--- config.mk ---
export PLATFORM = ihp-sg13g2
export DESIGN_NAME = muldiv
export DESIGN_NICKNAME = d
export VERILOG_FILES = /design/src/rtl/muldiv.sv
export SDC_FILE = /design/constraint.sdc
export NUM_CORES = 1
export LEC_CHECK = 0
export ABC_AREA = 1
export BUFFER_PORTS_ARGS = -buffer_cell sg13g2_buf_2
export CORE_ASPECT_RATIO = 1.75
export CORE_MARGIN = 30
export CORE_UTILIZATION = 49
export CTS_CLUSTER_DIAMETER = 200
export DETAILED_ROUTE_END_ITERATION = 8
export GPL_ROUTABILITY_DRIVEN = 0
export MAX_ROUTING_LAYER = Metal4
export PLACE_DENSITY = 0.68
export RECOVER_POWER = 25
export SLEW_MARGIN = 25
export SYNTH_ARGS = -nofsm -noshare
export SYNTH_HDL_FRONTEND = slang
export SYNTH_SLANG_ARGS = --single-unit
export TNS_END_PERCENT = 1
--- constraint.sdc ---
create_clock -name clk -period 4.7 [get_ports clk]
set_input_delay 0.94 -clock clk [delete_from_list [all_inputs] [get_ports clk]]
set_output_delay 0.94 -clock clk [all_outputs]
set_load 0.01 [all_outputs]
--- src/rtl/muldiv.sv ---
// muldiv: iterative 32-bit signed/unsigned multiply and divide unit with HI/LO registers.
// One result bit per CALC cycle; FIX applies sign correction and writes hi/lo.
module muldiv (
    input  logic        clk,
    input  logic        rst,
    input  logic        start,
    input  logic [2:0]  op,
    input  logic [31:0] A,
    input  logic [31:0] B,
    output logic        busy,
    output logic        done,
    output logic [31:0] hi,
    output logic [31:0] lo
);
    typedef enum logic [1:0] {IDLE, CALC, FIX} state_t;
    state_t state, state_next;
    logic [4:0]  cnt;
    logic [63:0] p, p_calc, prod;
    logic [31:0] m, a_r, a_mag, b_mag, quot, rem;
    logic [32:0] mul_sum, r_sh, diff;
    logic        is_div, neg_res, neg_rem, div_zero, sgn, go;

    assign sgn   = ~op[0];
    assign go    = start && !op[2];
    assign a_mag = (sgn && A[31]) ? -A : A;
    assign b_mag = (sgn && B[31]) ? -B : B;
    // p holds {partial product, multiplier} for multiply and {remainder, dividend/quotient} for divide
    assign mul_sum = {1'b0, p[63:32]} + (p[0] ? {1'b0, m} : 33'd0);
    assign r_sh    = {p[63:32], p[31]};
    assign diff    = r_sh - {1'b0, m};
    assign p_calc  = !is_div ? {mul_sum, p[31:1]}
                   : diff[32] ? {r_sh[31:0], p[30:0], 1'b0} : {diff[31:0], p[30:0], 1'b1};
    assign prod = neg_res ? -p : p;
    assign quot = neg_res ? -p[31:0] : p[31:0];
    assign rem  = neg_rem ? -p[63:32] : p[63:32];

    always_comb begin
        state_next = state;
        state_next = (state == IDLE && go) ? CALC
                   : (state == CALC && cnt == 5'd31) ? FIX
                   : (state == FIX) ? IDLE : state;
    end

    always_ff @(posedge clk) begin
        if (rst) begin
            state    <= IDLE;
            busy     <= 1'b0;
            done     <= 1'b0;
            hi       <= '0;
            lo       <= '0;
            cnt      <= '0;
            p        <= '0;
            m        <= '0;
            a_r      <= '0;
            is_div   <= 1'b0;
            neg_res  <= 1'b0;
            neg_rem  <= 1'b0;
            div_zero <= 1'b0;
        end else begin
            state <= state_next;
            busy  <= state_next != IDLE;
            done  <= state == FIX;
            if (state == IDLE && start) begin
                if (op == 3'b100) hi <= A;
                if (op == 3'b101) lo <= A;
                if (go) begin
                    cnt      <= '0;
                    p        <= {32'd0, op[1] ? a_mag : b_mag};
                    m        <= op[1] ? b_mag : a_mag;
                    a_r      <= A;
                    is_div   <= op[1];
                    neg_res  <= sgn && (A[31] ^ B[31]);
                    neg_rem  <= sgn && A[31];
                    div_zero <= op[1] && B == 32'd0;
                end
            end
            if (state == CALC) begin
                p   <= p_calc;
                cnt <= cnt + 5'd1;
            end
            if (state == FIX) begin
                hi <= div_zero ? a_r : is_div ? rem : prod[63:32];
                lo <= div_zero ? 32'hFFFF_FFFF : is_div ? quot : prod[31:0];
            end
        end
    end
endmodule

==> results of run 1 <==
[stage by stage]
step                instances  setup slack [ns]
finish                   2891            0.2516
global route             2891          -0.07838
CTS                      2891            0.2900
detailed placement       2857           0.03120
global placement         2857            0.1839
floorplan                2717            0.7656
[registers in the layout (all words and copies together), names as in the netlist, 2 cells and up]
register,count
a_r,32
cnt,5
hi,32
lo,32
m,32
p,64
state,2
[area by class of cell]
class                      count  area [µm²]
fill                        3724       26570
inverter                     245        1355
multi-input combinational   1860       16790
sequential                   205       10040
clock buffer                  34        1520
tie                          205        1488
timing repair buffer         342        2618
[synthesized netlist by cell type, types with 5 or more instances]
cell,instances
sg13g2_a221oi_1,42
sg13g2_a21oi_1,309
sg13g2_inv_1,237
sg13g2_nand4_1,6
sg13g2_inv_2,6
sg13g2_xnor2_1,65
sg13g2_buf_2,6
sg13g2_a22oi_1,66
sg13g2_buf_1,192
sg13g2_nand2b_1,91
sg13g2_nand2_2,17
sg13g2_o21ai_1,280
sg13g2_nor2b_1,36
sg13g2_nor3_1,55
sg13g2_nand3_1,168
sg13g2_and2_1,6
sg13g2_nor2_1,301
sg13g2_nor2_2,17
sg13g2_xor2_1,23
sg13g2_nand3b_1,18
sg13g2_nand2_1,337
sg13g2_dfrbpq_1,205
sg13g2_nor4_1,6
sg13g2_a21oi_2,5
[worst max-delay path, delay by kind of cell]
family	cells	cell delay, ns
buffers and inverters	14	0.79
and+or+nand+nor	26	2.65
AOI/OAI and AO/OA	3	0.21
[routing by layer]
layer   up-vias  share of wire [%]  routed length [µm]  global-route usage (%)
Metal5        -                  0                   0                       -
Metal4        0                 14               13190                   2.529
Metal3     1333                 39               36930                   17.29
Metal2     8825                 47               44280                   33.35
Metal1     9044                  -                   -                       -
[how the worst max path moves through the flow]
stage | start | endpoint | slack (ns) | cells after the start
6_report | B[0] | m[31] | 0.25 | 43
5_1_grt | p[1] | hi[27] | -0.08 | 46
4_1_cts | B[0] | m[31] | 0.29 | 43
3_5_place_dp | B[0] | m[31] | 0.03 | 43
3_3_place_gp | A[0] | p[30] | 0.18 | 34
2_1_floorplan | B[1] | m[31] | 0.77 | 42
[cell families (layout without fill, tap and decap cells)]
family,Yosys count,after routing,share of synthesized area (%)
multiplexers,1,1,0.06110
flip-flops,205,205,33.82
buffers and inverters,447,621,9.697
AND/OR/NAND/NOR,1065,1065,29.22
AO/OA/AOI/OAI,706,706,22.87
other,1,205,0.02444
XOR/XNOR,88,88,4.302
[power by group through the flow]
stage	registers, mW	clock network (mW)	logic (mW)
finish	2.53	1.61	0.819
global route	2.53	1.68	0.898
CTS	2.52	1.61	0.803
detailed placement	2.54	0	0.799
global placement	2.54	0	0.789
floorplan	2.52	0	0.532
[timing repair]
action | in CTS | in global routing
gates resized for setup | 0 | 6
hold buffers | 0 | 0
setup endpoints to repair | 0 | 27
==> impl_results.rst, run 1 <==
.. list-table::
   :header-rows: 1

   * - Metric
     - Value
   * - Post-synthesis to final-layout area growth
     - 13.88%
   * - Number of vias after detailed routing
     - 19,200
   * - Number of nets with antenna violations after routing
     - 0
   * - Number of top-level design ports
     - 136
   * - Critical Path Slowest Stage Cell
     - sg13g2_or3_1
   * - TritonCTS Buffers
     - 31
   * - Setup repair after global routing missed its margin
     - true
   * - Number of nets at the end of the flow
     - roughly 3,000
   * - Total power consumption of the routed design
     - slightly below 5 mW
   * - Wire length of the first global-routing pass
     - approximately 140,000 µm
   * - IO Port Bufs
     - about 140
   * - Post-Synthesis Mean Instance Area
     - 11.82 µm²
   * - Initial antenna violation count
     - 0
   * - Chip Width
     - roughly 250 µm
   * - Grt total ovfl
     - 0
   * - Switching power
     - between 1 and 1.5 mW
   * - P per Cell Area
     - roughly 150 mW/mm²
   * - Clock transition at path regs
     - around 0.030 ns
   * - Setup skew after layout
     - 0.01201 ns
   * - Slew Viols, Final
     - 0
   * - WP data required
     - roughly 4.8 ns
   * - # Taps
     - 0
   * - Commonest non-fill, non-tap cells in the layout
     - sg13g2_nand2_1, sg13g2_a21oi_1, sg13g2_nor2_1
   * - CTS max path bufs
     - 3
   * - Count of different cell masters after synthesis
     - 35
   * - Setup fix buffers added after clock tree synthesis
     - 0
   * - Router iterations before antenna repair
     - 5
   * - Rel. slew slack
     - between 80% and 90%
   * - Worst hold path class
     - reg -> reg
   * - Post-synthesis cell area
     - roughly 0.03 mm²
   * - Final critical delay including setup and external delays
     - 4.448 ns
   * - Accumulated negative setup slack
     - 0 ns
   * - Hold Path End
     - cnt[3]
   * - Area share of the largest cell type after synthesis
     - 33.82%
   * - Final std cell area, no fill
     - approximately 0.034 mm²
   * - Leading cell type in the layout, fill and taps excluded
     - sg13g2_nand2_1
   * - Final WL
     - roughly 94,000 µm
   * - Run status
     - finished clean
   * - Startpoint of the lowest-slack register-to-register path
     - p[1]
   * - Antenna diode count
     - 0
   * - Post-detail-place hpwl
     - around 80,000 µm
   * - Insertion delay to the later sink of the worst-skew pair
     - about 0.26 ns
   * - Max-fanout violation count
     - 0
   * - # clock sinks
     - roughly 210
   * - Flop and latch count out of synthesis
     - 205
   * - Worst hold slack after final layout
     - 0.3070 ns
   * - Fraction of final layout cells with drive strength greater than 1
     - about 5.6%
   * - Depth of the worst register-to-register path
     - 46
   * - Placed instance area
     - between 0.03 and 0.04 mm²
   * - Count of cells along the worst hold path
     - 1
   * - Endpoint kind of the worst setup timing path
     - flip-flop
   * - Share of power burned in the clock network
     - between 30% and 40%
   * - Cells taking the most area after synthesis
     - sg13g2_dfrbpq_1, sg13g2_a21oi_1, sg13g2_o21ai_1, sg13g2_nand2_1, sg13g2_nor2_1
   * - Critical R2R Capture
     - hi[27]
   * - Most instantiated flip-flop cell in the synthesis netlist
     - sg13g2_dfrbpq_1
   * - Setup slack on the worst flop-to-flop path
     - ~0.26 ns
   * - Beginning of the worst hold path
     - cnt[3]
   * - Critical path launch point type
     - input pin
   * - DRC Markers
     - 0
   * - Number of DRC violations after detailed-routing iteration 0
     - 1,807
   * - Maximum number of pins on one net before global-route repair
     - 9
   * - Crit-path max FO
     - 4
   * - Power share of the sequential group
     - between 50 and 60%
   * - Worst slew pin tran
     - around 0.45 ns
   * - Part of the cycle the worst path needs
     - between 90% and 100%
   * - Global-route usage over all layers
     - between 10% and 20%
   * - Critical path's most frequent cell
     - sg13g2_nor2_1
   * - Die Outline Area
     - approximately 0.095 mm²
   * - Final count of negative-setup-slack endpoints
     - 0
   * - Worst Path Class, Setup
     - in -> reg
   * - Biggest area consumer among synthesized cells
     - sg13g2_dfrbpq_1
   * - TritonCTS clock tree
     - built
   * - Synthesized netlist cell count
     - approximately 2,500
   * - Arrival time of data at the critical path endpoint
     - 4.59 ns
   * - Max Cap Violations
     - 0
   * - Final hold violation count
     - 0
   * - Sequential-to-total area share from yosys stat
     - between 30% and 40%
   * - Final core utilization
     - between 50% and 60%
   * - Int Pwr
     - 3.759 mW
   * - Number of global-route vias before repair
     - roughly 18,000
   * - Total number of H-tree levels
     - 2
   * - Number of synthesis warnings
     - 1
   * - Core box area
     - just over 0.06 mm²
   * - Cell at the root of the clock tree
     - sg13g2_buf_16
   * - Combinational Power Share
     - ~17%
   * - Leakage
     - 1752 nW
   * - Detail-routed via count per cell
     - 6.642
   * - Switching power share of the total
     - 24.14%
   * - Starting Density
     - about half
   * - Average detailed-routed wire length per instance
     - 32.65 µm
   * - CP peak stage delay
     - about 0.15 ns
   * - Maximum VDD drop
     - ~13 mV
   * - Die height
     - approximately 390 µm
   * - Maximum operating frequency
     - 0.2248 GHz
   * - Row count
     - between 80 and 90
Power figures use the tool's default switching activity.
==> inputs of run 2 (changes only) <==
Settings changed: CAP_MARGIN set to 0, CELL_PAD_IN_SITES_DETAIL_PLACEMENT set to 1, CELL_PAD_IN_SITES_GLOBAL_PLACEMENT set to 2, CORE_UTILIZATION 49 to 38, PLACE_DENSITY 0.68 to not set, PLACE_DENSITY_LB_ADDON set to 0.1.
==> run 2 against run 1 <==
Effect of this change:
- clock skew about the same
- flip-flop and latch count unchanged
- design area increased by 1.0%
- sequential power about the same
- critical path type is now reg -> reg
- critical endpoint is now hi[21]
- largest cell class unchanged
- largest power group unchanged
==> impl_results.rst, run 2 (synthesis gave the netlist of run 1 again) <==
.. list-table::
   :header-rows: 1

   * - Metric
     - Value
   * - Final count of negative-setup-slack endpoints
     - 0 (unchanged)
   * - Setup crit start
     - p[1]
   * - Leading cell type in the layout, fill and taps excluded
     - sg13g2_nand2_1
   * - Worst Path Class, Setup
     - reg -> reg
   * - Number of vias after detailed routing
     - 19,050 (-0.78%)
   * - Die Outline Area
     - 0.1166 mm² (+23%)
   * - Crit-path max FO
     - 5 (+1)
   * - Leakage
     - 2518 nW (+44%)
   * - Final core utilization
     - 44.21% (-12 points)
   * - Final critical delay including setup and external delays
     - 4.491 ns (+0.04292 ns)
   * - Largest Register
     - p
   * - Beginning of the worst hold path
     - cnt[3]
   * - Hold-fix buffer count after cts
     - 0 (unchanged)
   * - WP data required
     - 4.83 ns (about the same)
   * - Critical Path Slowest Stage Cell
     - sg13g2_dfrbpq_2
   * - IO Port Bufs
     - 135 (unchanged)
   * - Metal3 routed wirelength
     - 40,970 µm (+11%)
   * - Smallest setup slack after layout
     - 0.2087 ns (-0.04292 ns)
   * - CP peak stage delay
     - 0.20 ns (+0.05 ns)
   * - Final WL
     - 106,400 µm (+13%)
   * - Total number of H-tree levels
     - 2 (unchanged)
   * - Rel. slew slack
     - 77.15% (-4.8 points)
   * - Number of global-route vias before repair
     - 18,350 (+3.8%)
   * - Combined buffer and inverter count along the critical path
     - 8 (-6)
   * - Run status
     - finished clean
   * - Starting Density
     - 38.44% (-11 points)
   * - Largest delay contributor family on the critical path
     - simple AND/OR/NAND/NOR gates
   * - Worst hold path class
     - reg -> reg
   * - Wire length of the first global-routing pass
     - 150,400 µm (+10%)
   * - Fraction of final layout cells with drive strength greater than 1
     - 5.902% (+0.30 points)
   * - Slew Viols, Final
     - 0 (unchanged)
   * - Worst setup slack before clock tree synthesis
     - 0.08361 ns (+0.05241 ns)
   * - # clock sinks
     - 205 (unchanged)
   * - Fillcell total
     - 5,991 (+61%)
   * - Part of the cycle the worst path needs
     - 95.56% (+0.91 points)
   * - Number of nets with antenna violations after routing
     - 0 (unchanged)
   * - Number of DRC violations after detailed-routing iteration 0
     - 1,382 (-24%)
   * - Die height
     - 429.8 µm (+11%)
   * - P per Cell Area
     - 146.9 mW/mm² (+0.21%)
   * - Chip Width
     - 271.3 µm (+10%)
   * - Top metal layer carrying routed signals
     - Metal4
   * - Max Cap Violations
     - 0 (unchanged)
   * - Final hold violation count
     - 0 (unchanged)
   * - # Taps
     - 0 (unchanged)
   * - Max FFs per register
     - 64 (unchanged)
   * - Startpoint of the lowest-slack register-to-register path
     - p[1]
   * - Insertion delay to the later sink of the worst-skew pair
     - 0.27 ns (about the same)
   * - TritonCTS clock tree
     - built
   * - Critical path launch point type
     - flip-flop
   * - Max-fanout violation count
     - 0 (unchanged)
   * - Share of power burned in the clock network
     - 32.4% (about the same)
   * - Router iterations before antenna repair
     - 5 (unchanged)
   * - Number of nets at the end of the flow
     - 3,000 (+1.4%)
   * - Placed instance area
     - 0.03249 mm² (+0.35%)
   * - Arrival time of data at the critical path endpoint
     - 4.62 ns (+0.03 ns)
   * - Global-route usage over all layers
     - 16.12% (-1.6 points)
   * - Setup skew after layout
     - 0.01185 ns (-0.0001586 ns)
   * - Maximum operating frequency
     - 0.2227 GHz (-0.96%)
   * - Grt total ovfl
     - 0 (unchanged)
   * - Antenna diode count
     - 0 (unchanged)
   * - Post-detail-place hpwl
     - 90,310 µm (+14%)
   * - TritonCTS Buffers
     - 31 (unchanged)
   * - Cell at the root of the clock tree
     - sg13g2_buf_16
   * - Post-synthesis to final-layout area growth
     - 15.02%
   * - CTS max path bufs
     - 3 (unchanged)
   * - Metal4 WL
     - 7846 µm (-41%)
   * - Detail-routed via count per cell
     - 6.501 (-2.1%)
   * - Final std cell area, no fill
     - 0.03416 mm² (+1.0%)
   * - DRC Markers
     - 0 (unchanged)
   * - Maximum VDD drop
     - 3.222 mV (-76%)
   * - Power share of the sequential group
     - 50.4% (-0.6 points)
   * - Initial antenna violation count
     - 0 (unchanged)
   * - Commonest non-fill, non-tap cells in the layout
     - sg13g2_nand2_1, sg13g2_a21oi_1, sg13g2_buf_1
   * - Clock transition at path regs
     - 0.03 ns (about the same)
   * - Combinational Power Share
     - 17.2% (+0.7 points)
   * - Row count
     - 97 (+13%)
   * - Int Pwr
     - 3.775 mW (+0.44%)
   * - Number of top-level design ports
     - 136 (unchanged)
   * - Average detailed-routed wire length per instance
     - 36.29 µm (+11%)
   * - Maximum number of pins on one net before global-route repair
     - 9 (unchanged)
   * - Core box area
     - 0.07726 mm² (+28%)
   * - Setup repair after global routing missed its margin
     - true
   * - Endpoint kind of the worst setup timing path
     - flip-flop
   * - Switching power share of the total
     - 24.71% (+0.57 points)
   * - Critical path's most frequent cell
     - sg13g2_nor2_2
   * - Worst slew pin tran
     - 0.5731 ns (+0.1206 ns)
   * - Switching power
     - 1.240 mW (+3.6%)
   * - Metal2 wire length
     - 57,540 µm (+30%)
## run 2: changes by cell type in the layout (fill, tap and decap cells not counted), sizes merged
| cell | delta |
|---|---|
| buf | +40 |
## run 2: final timing paths
kind / to / slack, ns / cells past startpoint
worst max register to register: hi[21] / 0.21 / 46
worst min-delay path: cnt[3] / 0.29 / 1
worst min register to register: cnt[3] / 0.29 / 1
worst max-delay path: hi[21] / 0.21 / 46
## run 2: power by group through the flow
stage | Sequential, mW | Combinational [mW] | Clock (mW)
after floorplan | 2.52 | 0.532 | 0
after global placement | 2.54 | 0.821 | 0
after detailed placement | 2.55 | 0.834 | 0
after CTS | 2.53 | 0.838 | 1.63
after global routing | 2.53 | 0.949 | 1.70
final | 2.53 | 0.863 | 1.63
## run 2: repair_timing
action,in CTS,in global routing
setup buffers,0,27
endpoints found under the setup margin,0,54
gates resized for setup,0,17
## run 2: metrics by stage
| stage | instances | hold WS (ns) | total power [mW] | setup TNS [ns] |
|---|---|---|---|---|
| after floorplan | 2717 | 0.2631 | 3.050 | 0 |
| after global placement | 2870 | 0.2769 | 3.366 | 0 |
| final | 2931 | 0.2903 | 5.018 | 0 |
| after detailed placement | 2870 | 0.2901 | 3.380 | 0 |
| after CTS | 2904 | 0.2952 | 4.997 | 0 |
| after global routing | 2931 | 0.3156 | 5.178 | -1.141 |
## run 2: layer usage
metal / vias up / global-route usage, %
Metal1: 9148 / -
Metal2: 9149 / 32.01
Metal3: 756 / 15.79
Metal4: 0 / 0.6573
Metal5: - / -
## run 2: area by class of cell
type	instances	area (µm²)	share of cell area [%]
Tie cell	205	1488	4.356
Sequential cell	205	10040	29.41
Clock buffer	34	1520	4.452
Multi-Input combinational cell	1860	16810	49.21
Timing Repair Buffer	382	2938	8.600
Inverter	245	1359	3.979
## run 2: worst register-to-register path, delay by kind of cell, from the launching register on
| kind | cells | stage delay, ns |
|---|---|---|
| flops | 1 | 0.20 |
| simple gates | 35 | 3.37 |
| buf+inv | 8 | 0.44 |
| compound gates | 3 | 0.37 |
==> inputs of run 3 (changes only) <==
Settings changed: CORE_ASPECT_RATIO 1.75 to 0.8, RECOVER_POWER 25 to 50, SLEW_MARGIN 25 to 20.
==> run 3 against run 2 <==
Effect of this change:
- non-clock buffer count fell by 14
- register-to-register slack better by 0.02 ns
- clock power about the same
- sequential power barely moved
- critical path type unchanged
- critical endpoint is now hi[17]
- largest cell class unchanged
- highest routed layer unchanged
==> impl_results.rst, run 3 (synthesis gave the netlist of run 1 again) <==
.. list-table::
   :header-rows: 1

   * - Metric
     - Value
   * - Wire length of the first global-routing pass
     - 150,400 µm (about the same)
   * - Crit-path max FO
     - 4 (-1)
   * - Setup skew after layout
     - 0.01539 ns (+0.003540 ns)
   * - Detail-routed via count per cell
     - 6.285 (-3.3%)
   * - Leakage
     - 2566 nW (+1.9%)
   * - WP data required
     - 4.84 ns (about the same)
   * - Number of top-level design ports
     - 136 (unchanged)
   * - Total power consumption of the routed design
     - 5.019 mW (about the same)
   * - Leading cell type in the layout, fill and taps excluded
     - sg13g2_nand2_1
   * - Grt total ovfl
     - 0 (unchanged)
   * - Number of vias after detailed routing
     - 18,330 (-3.8%)
   * - Smallest setup slack after layout
     - 0.2307 ns (+0.02198 ns)
   * - DRC Markers
     - 0 (unchanged)
   * - CTS max path bufs
     - 3 (unchanged)
   * - Setup repair after global routing missed its margin
     - true
   * - Footprint of the flip-flops and latches
     - 0.01004 mm² (about the same)
   * - Initial antenna violation count
     - 0 (unchanged)
   * - Final hold violation count
     - 0 (unchanged)
   * - Number of DRC violations after detailed-routing iteration 0
     - 1,044 (-24%)
   * - Router iterations before antenna repair
     - 4 (-1)
   * - Number of global-route vias before repair
     - 19,000 (+3.5%)
   * - Chip Width
     - 372.5 µm (+37%)
   * - Die height
     - 310.0 µm (-28%)
   * - Final count of negative-setup-slack endpoints
     - 0 (unchanged)
   * - Slew Viols, Final
     - 0 (unchanged)
   * - IO Port Bufs
     - 135 (unchanged)
   * - Multi-input logic area
     - 0.01681 mm² (unchanged)
   * - Max Cap Violations
     - 0 (unchanged)
   * - P per Cell Area
     - 147.5 mW/mm² (+0.39%)
   * - Fraction of final layout cells with drive strength greater than 1
     - 5.519% (-0.38 points)
   * - Final critical delay including setup and external delays
     - 4.469 ns (-0.02198 ns)
   * - Critical Path Slowest Stage Cell
     - sg13g2_nand3b_1
   * - Setup slack on the worst flop-to-flop path
     - 0.23 ns (+0.02 ns)
   * - Rel. slew slack
     - 76.72% (-0.42 points)
   * - TritonCTS Buffers
     - 31 (unchanged)
   * - Average detailed-routed wire length per instance
     - 35.97 µm (-0.89%)
   * - Run status
     - finished clean
   * - Max-fanout violation count
     - 0 (unchanged)
   * - TritonCTS clock tree
     - built
   * - Number of nets at the end of the flow
     - 2,986 (-0.47%)
   * - Die Outline Area
     - 0.1155 mm² (-0.96%)
   * - Worst hold path class
     - reg -> reg
   * - Hold-fix buffer count after cts
     - 0 (unchanged)
   * - Total number of H-tree levels
     - 2 (unchanged)
   * - Post-detail-place hpwl
     - 88,590 µm (-1.9%)
   * - Critical R2R Capture
     - hi[17]
   * - Critical path's most frequent cell
     - sg13g2_nor2_2
   * - Critical path launch point type
     - flip-flop
   * - Starting Density
     - 38.15% (-0.28 points)
   * - Core box area
     - 0.07784 mm² (+0.74%)
   * - Maximum operating frequency
     - 0.2237 GHz (+0.49%)
   * - Startpoint of the lowest-slack register-to-register path
     - p[1]
   * - Antenna diode count
     - 0 (unchanged)
   * - Fillcell total
     - 5,989 (-0.033%)
   * - # Taps
     - 0 (unchanged)
   * - Part of the cycle the worst path needs
     - 95.09% (-0.47 points)
   * - Accumulated negative setup slack
     - 0 ns (unchanged)
   * - Arrival time of data at the critical path endpoint
     - 4.61 ns (about the same)
   * - Cell at the root of the clock tree
     - sg13g2_buf_16
   * - Maximum number of pins on one net before global-route repair
     - 9 (unchanged)
   * - Clock transition at path regs
     - 0.03 ns (about the same)
   * - Depth of the worst register-to-register path
     - 46 (unchanged)
   * - Final WL
     - 104,900 µm (-1.4%)
   * - Max FFs per register
     - 64 (unchanged)
   * - Destination of the critical timing path
     - hi[17]
   * - Worst setup slack before clock tree synthesis
     - 0.04742 ns (-0.03619 ns)
   * - # clock sinks
     - 205 (unchanged)
   * - Insertion delay to the later sink of the worst-skew pair
     - 0.28 ns (about the same)
   * - Global-route usage over all layers
     - 15.83% (-0.29 points)
   * - Post-synthesis to final-layout area growth
     - 14.61%
   * - Largest Register
     - p
   * - Number of nets with antenna violations after routing
     - 0 (unchanged)
   * - CP peak stage delay
     - 0.24 ns (+0.04 ns)
   * - Worst slew pin tran
     - 0.5836 ns (+0.01058 ns)
   * - Commonest non-fill, non-tap cells in the layout
     - sg13g2_nand2_1, sg13g2_a21oi_1, sg13g2_nor2_1
   * - Endpoint kind of the worst setup timing path
     - flip-flop
   * - Row count
     - 66 (-32%)
   * - Setup crit start
     - p[1]
   * - Maximum VDD drop
     - 3.796 mV (+18%)
   * - Worst Path Class, Setup
     - reg -> reg
run 3: changes by cell type in the layout (fill, tap and decap cells not counted), moves of 3 or more:
cell            change
sg13g2_nor3_2       +3
sg13g2_buf_2        -9
sg13g2_nor3_1       -3
sg13g2_buf_1        -5
sg13g2_nand2_2      -4
sg13g2_nand2_1      +4
run 3: layout make-up:
class | instances | area share (%)
Clock buffer | 34 | 4.467
Timing Repair Buffer | 368 | 8.284
Multi-Input combinational cell | 1860 | 49.38
Inverter | 245 | 3.993
Sequential cell | 205 | 29.51
Tie cell | 205 | 4.371
run 3: report_power, final:
group / total (mW) / switching [mW] / internal, mW
combinational: 0.857 / 0.599 / 0.258
sequential: 2.53 / 0.0532 / 2.47
clock: 1.64 / 0.596 / 1.04
total: 5.02 / 1.25 / 3.77
run 3: repair_timing:
action                     4_1_cts  5_1_grt
setup endpoints to repair        0       34
setup buffers                    0       20
gates resized for setup          0       10
run 3: per-layer routing:
metal	vias to the layer above	GRT usage [%]	routed length, µm	share of wire [%]
Metal1	9098	-	-	-
Metal2	8897	26.17	51880	49
Metal3	337	20.08	50190	48
Metal4	0	0.2588	2844	2.7
Metal5	-	-	0	0
run 3: how the worst min path moves through the flow:
stage | start | to | slack [ns] | cells after the start
finish | cnt[3] | cnt[3] | 0.30 | 1
global route | cnt[2] | cnt[2] | 0.32 | 2
detailed placement | cnt[3] | cnt[3] | 0.30 | 1
floorplan | cnt[3] | cnt[3] | 0.26 | 1
CTS | cnt[3] | cnt[3] | 0.30 | 1
global placement | cnt[3] | cnt[3] | 0.28 | 1
run 3: stage by stage:
| step | util (%) | instance area [µm²] | hold WS (ns) | std cells |
|---|---|---|---|---|
| finish | 43.73 | 34040 | 0.2950 | 2917 |
| global route | 43.73 | 34040 | 0.3212 | 2917 |
| CTS | 43.61 | 33950 | 0.3038 | 2897 |
| detailed placement | 41.66 | 32430 | 0.2962 | 2863 |
| global placement | 41.66 | 32430 | 0.2801 | 2863 |
| floorplan | - | 31180 | 0.2631 | 2717 |
run 3: worst max-delay path, delay by kind of cell (launching register included):
family	cells	cell delay, ns
and+or+nand+nor	35	3.40
buffers and inverters	8	0.44
DFF	1	0.20
AOI/OAI and AO/OA	3	0.28
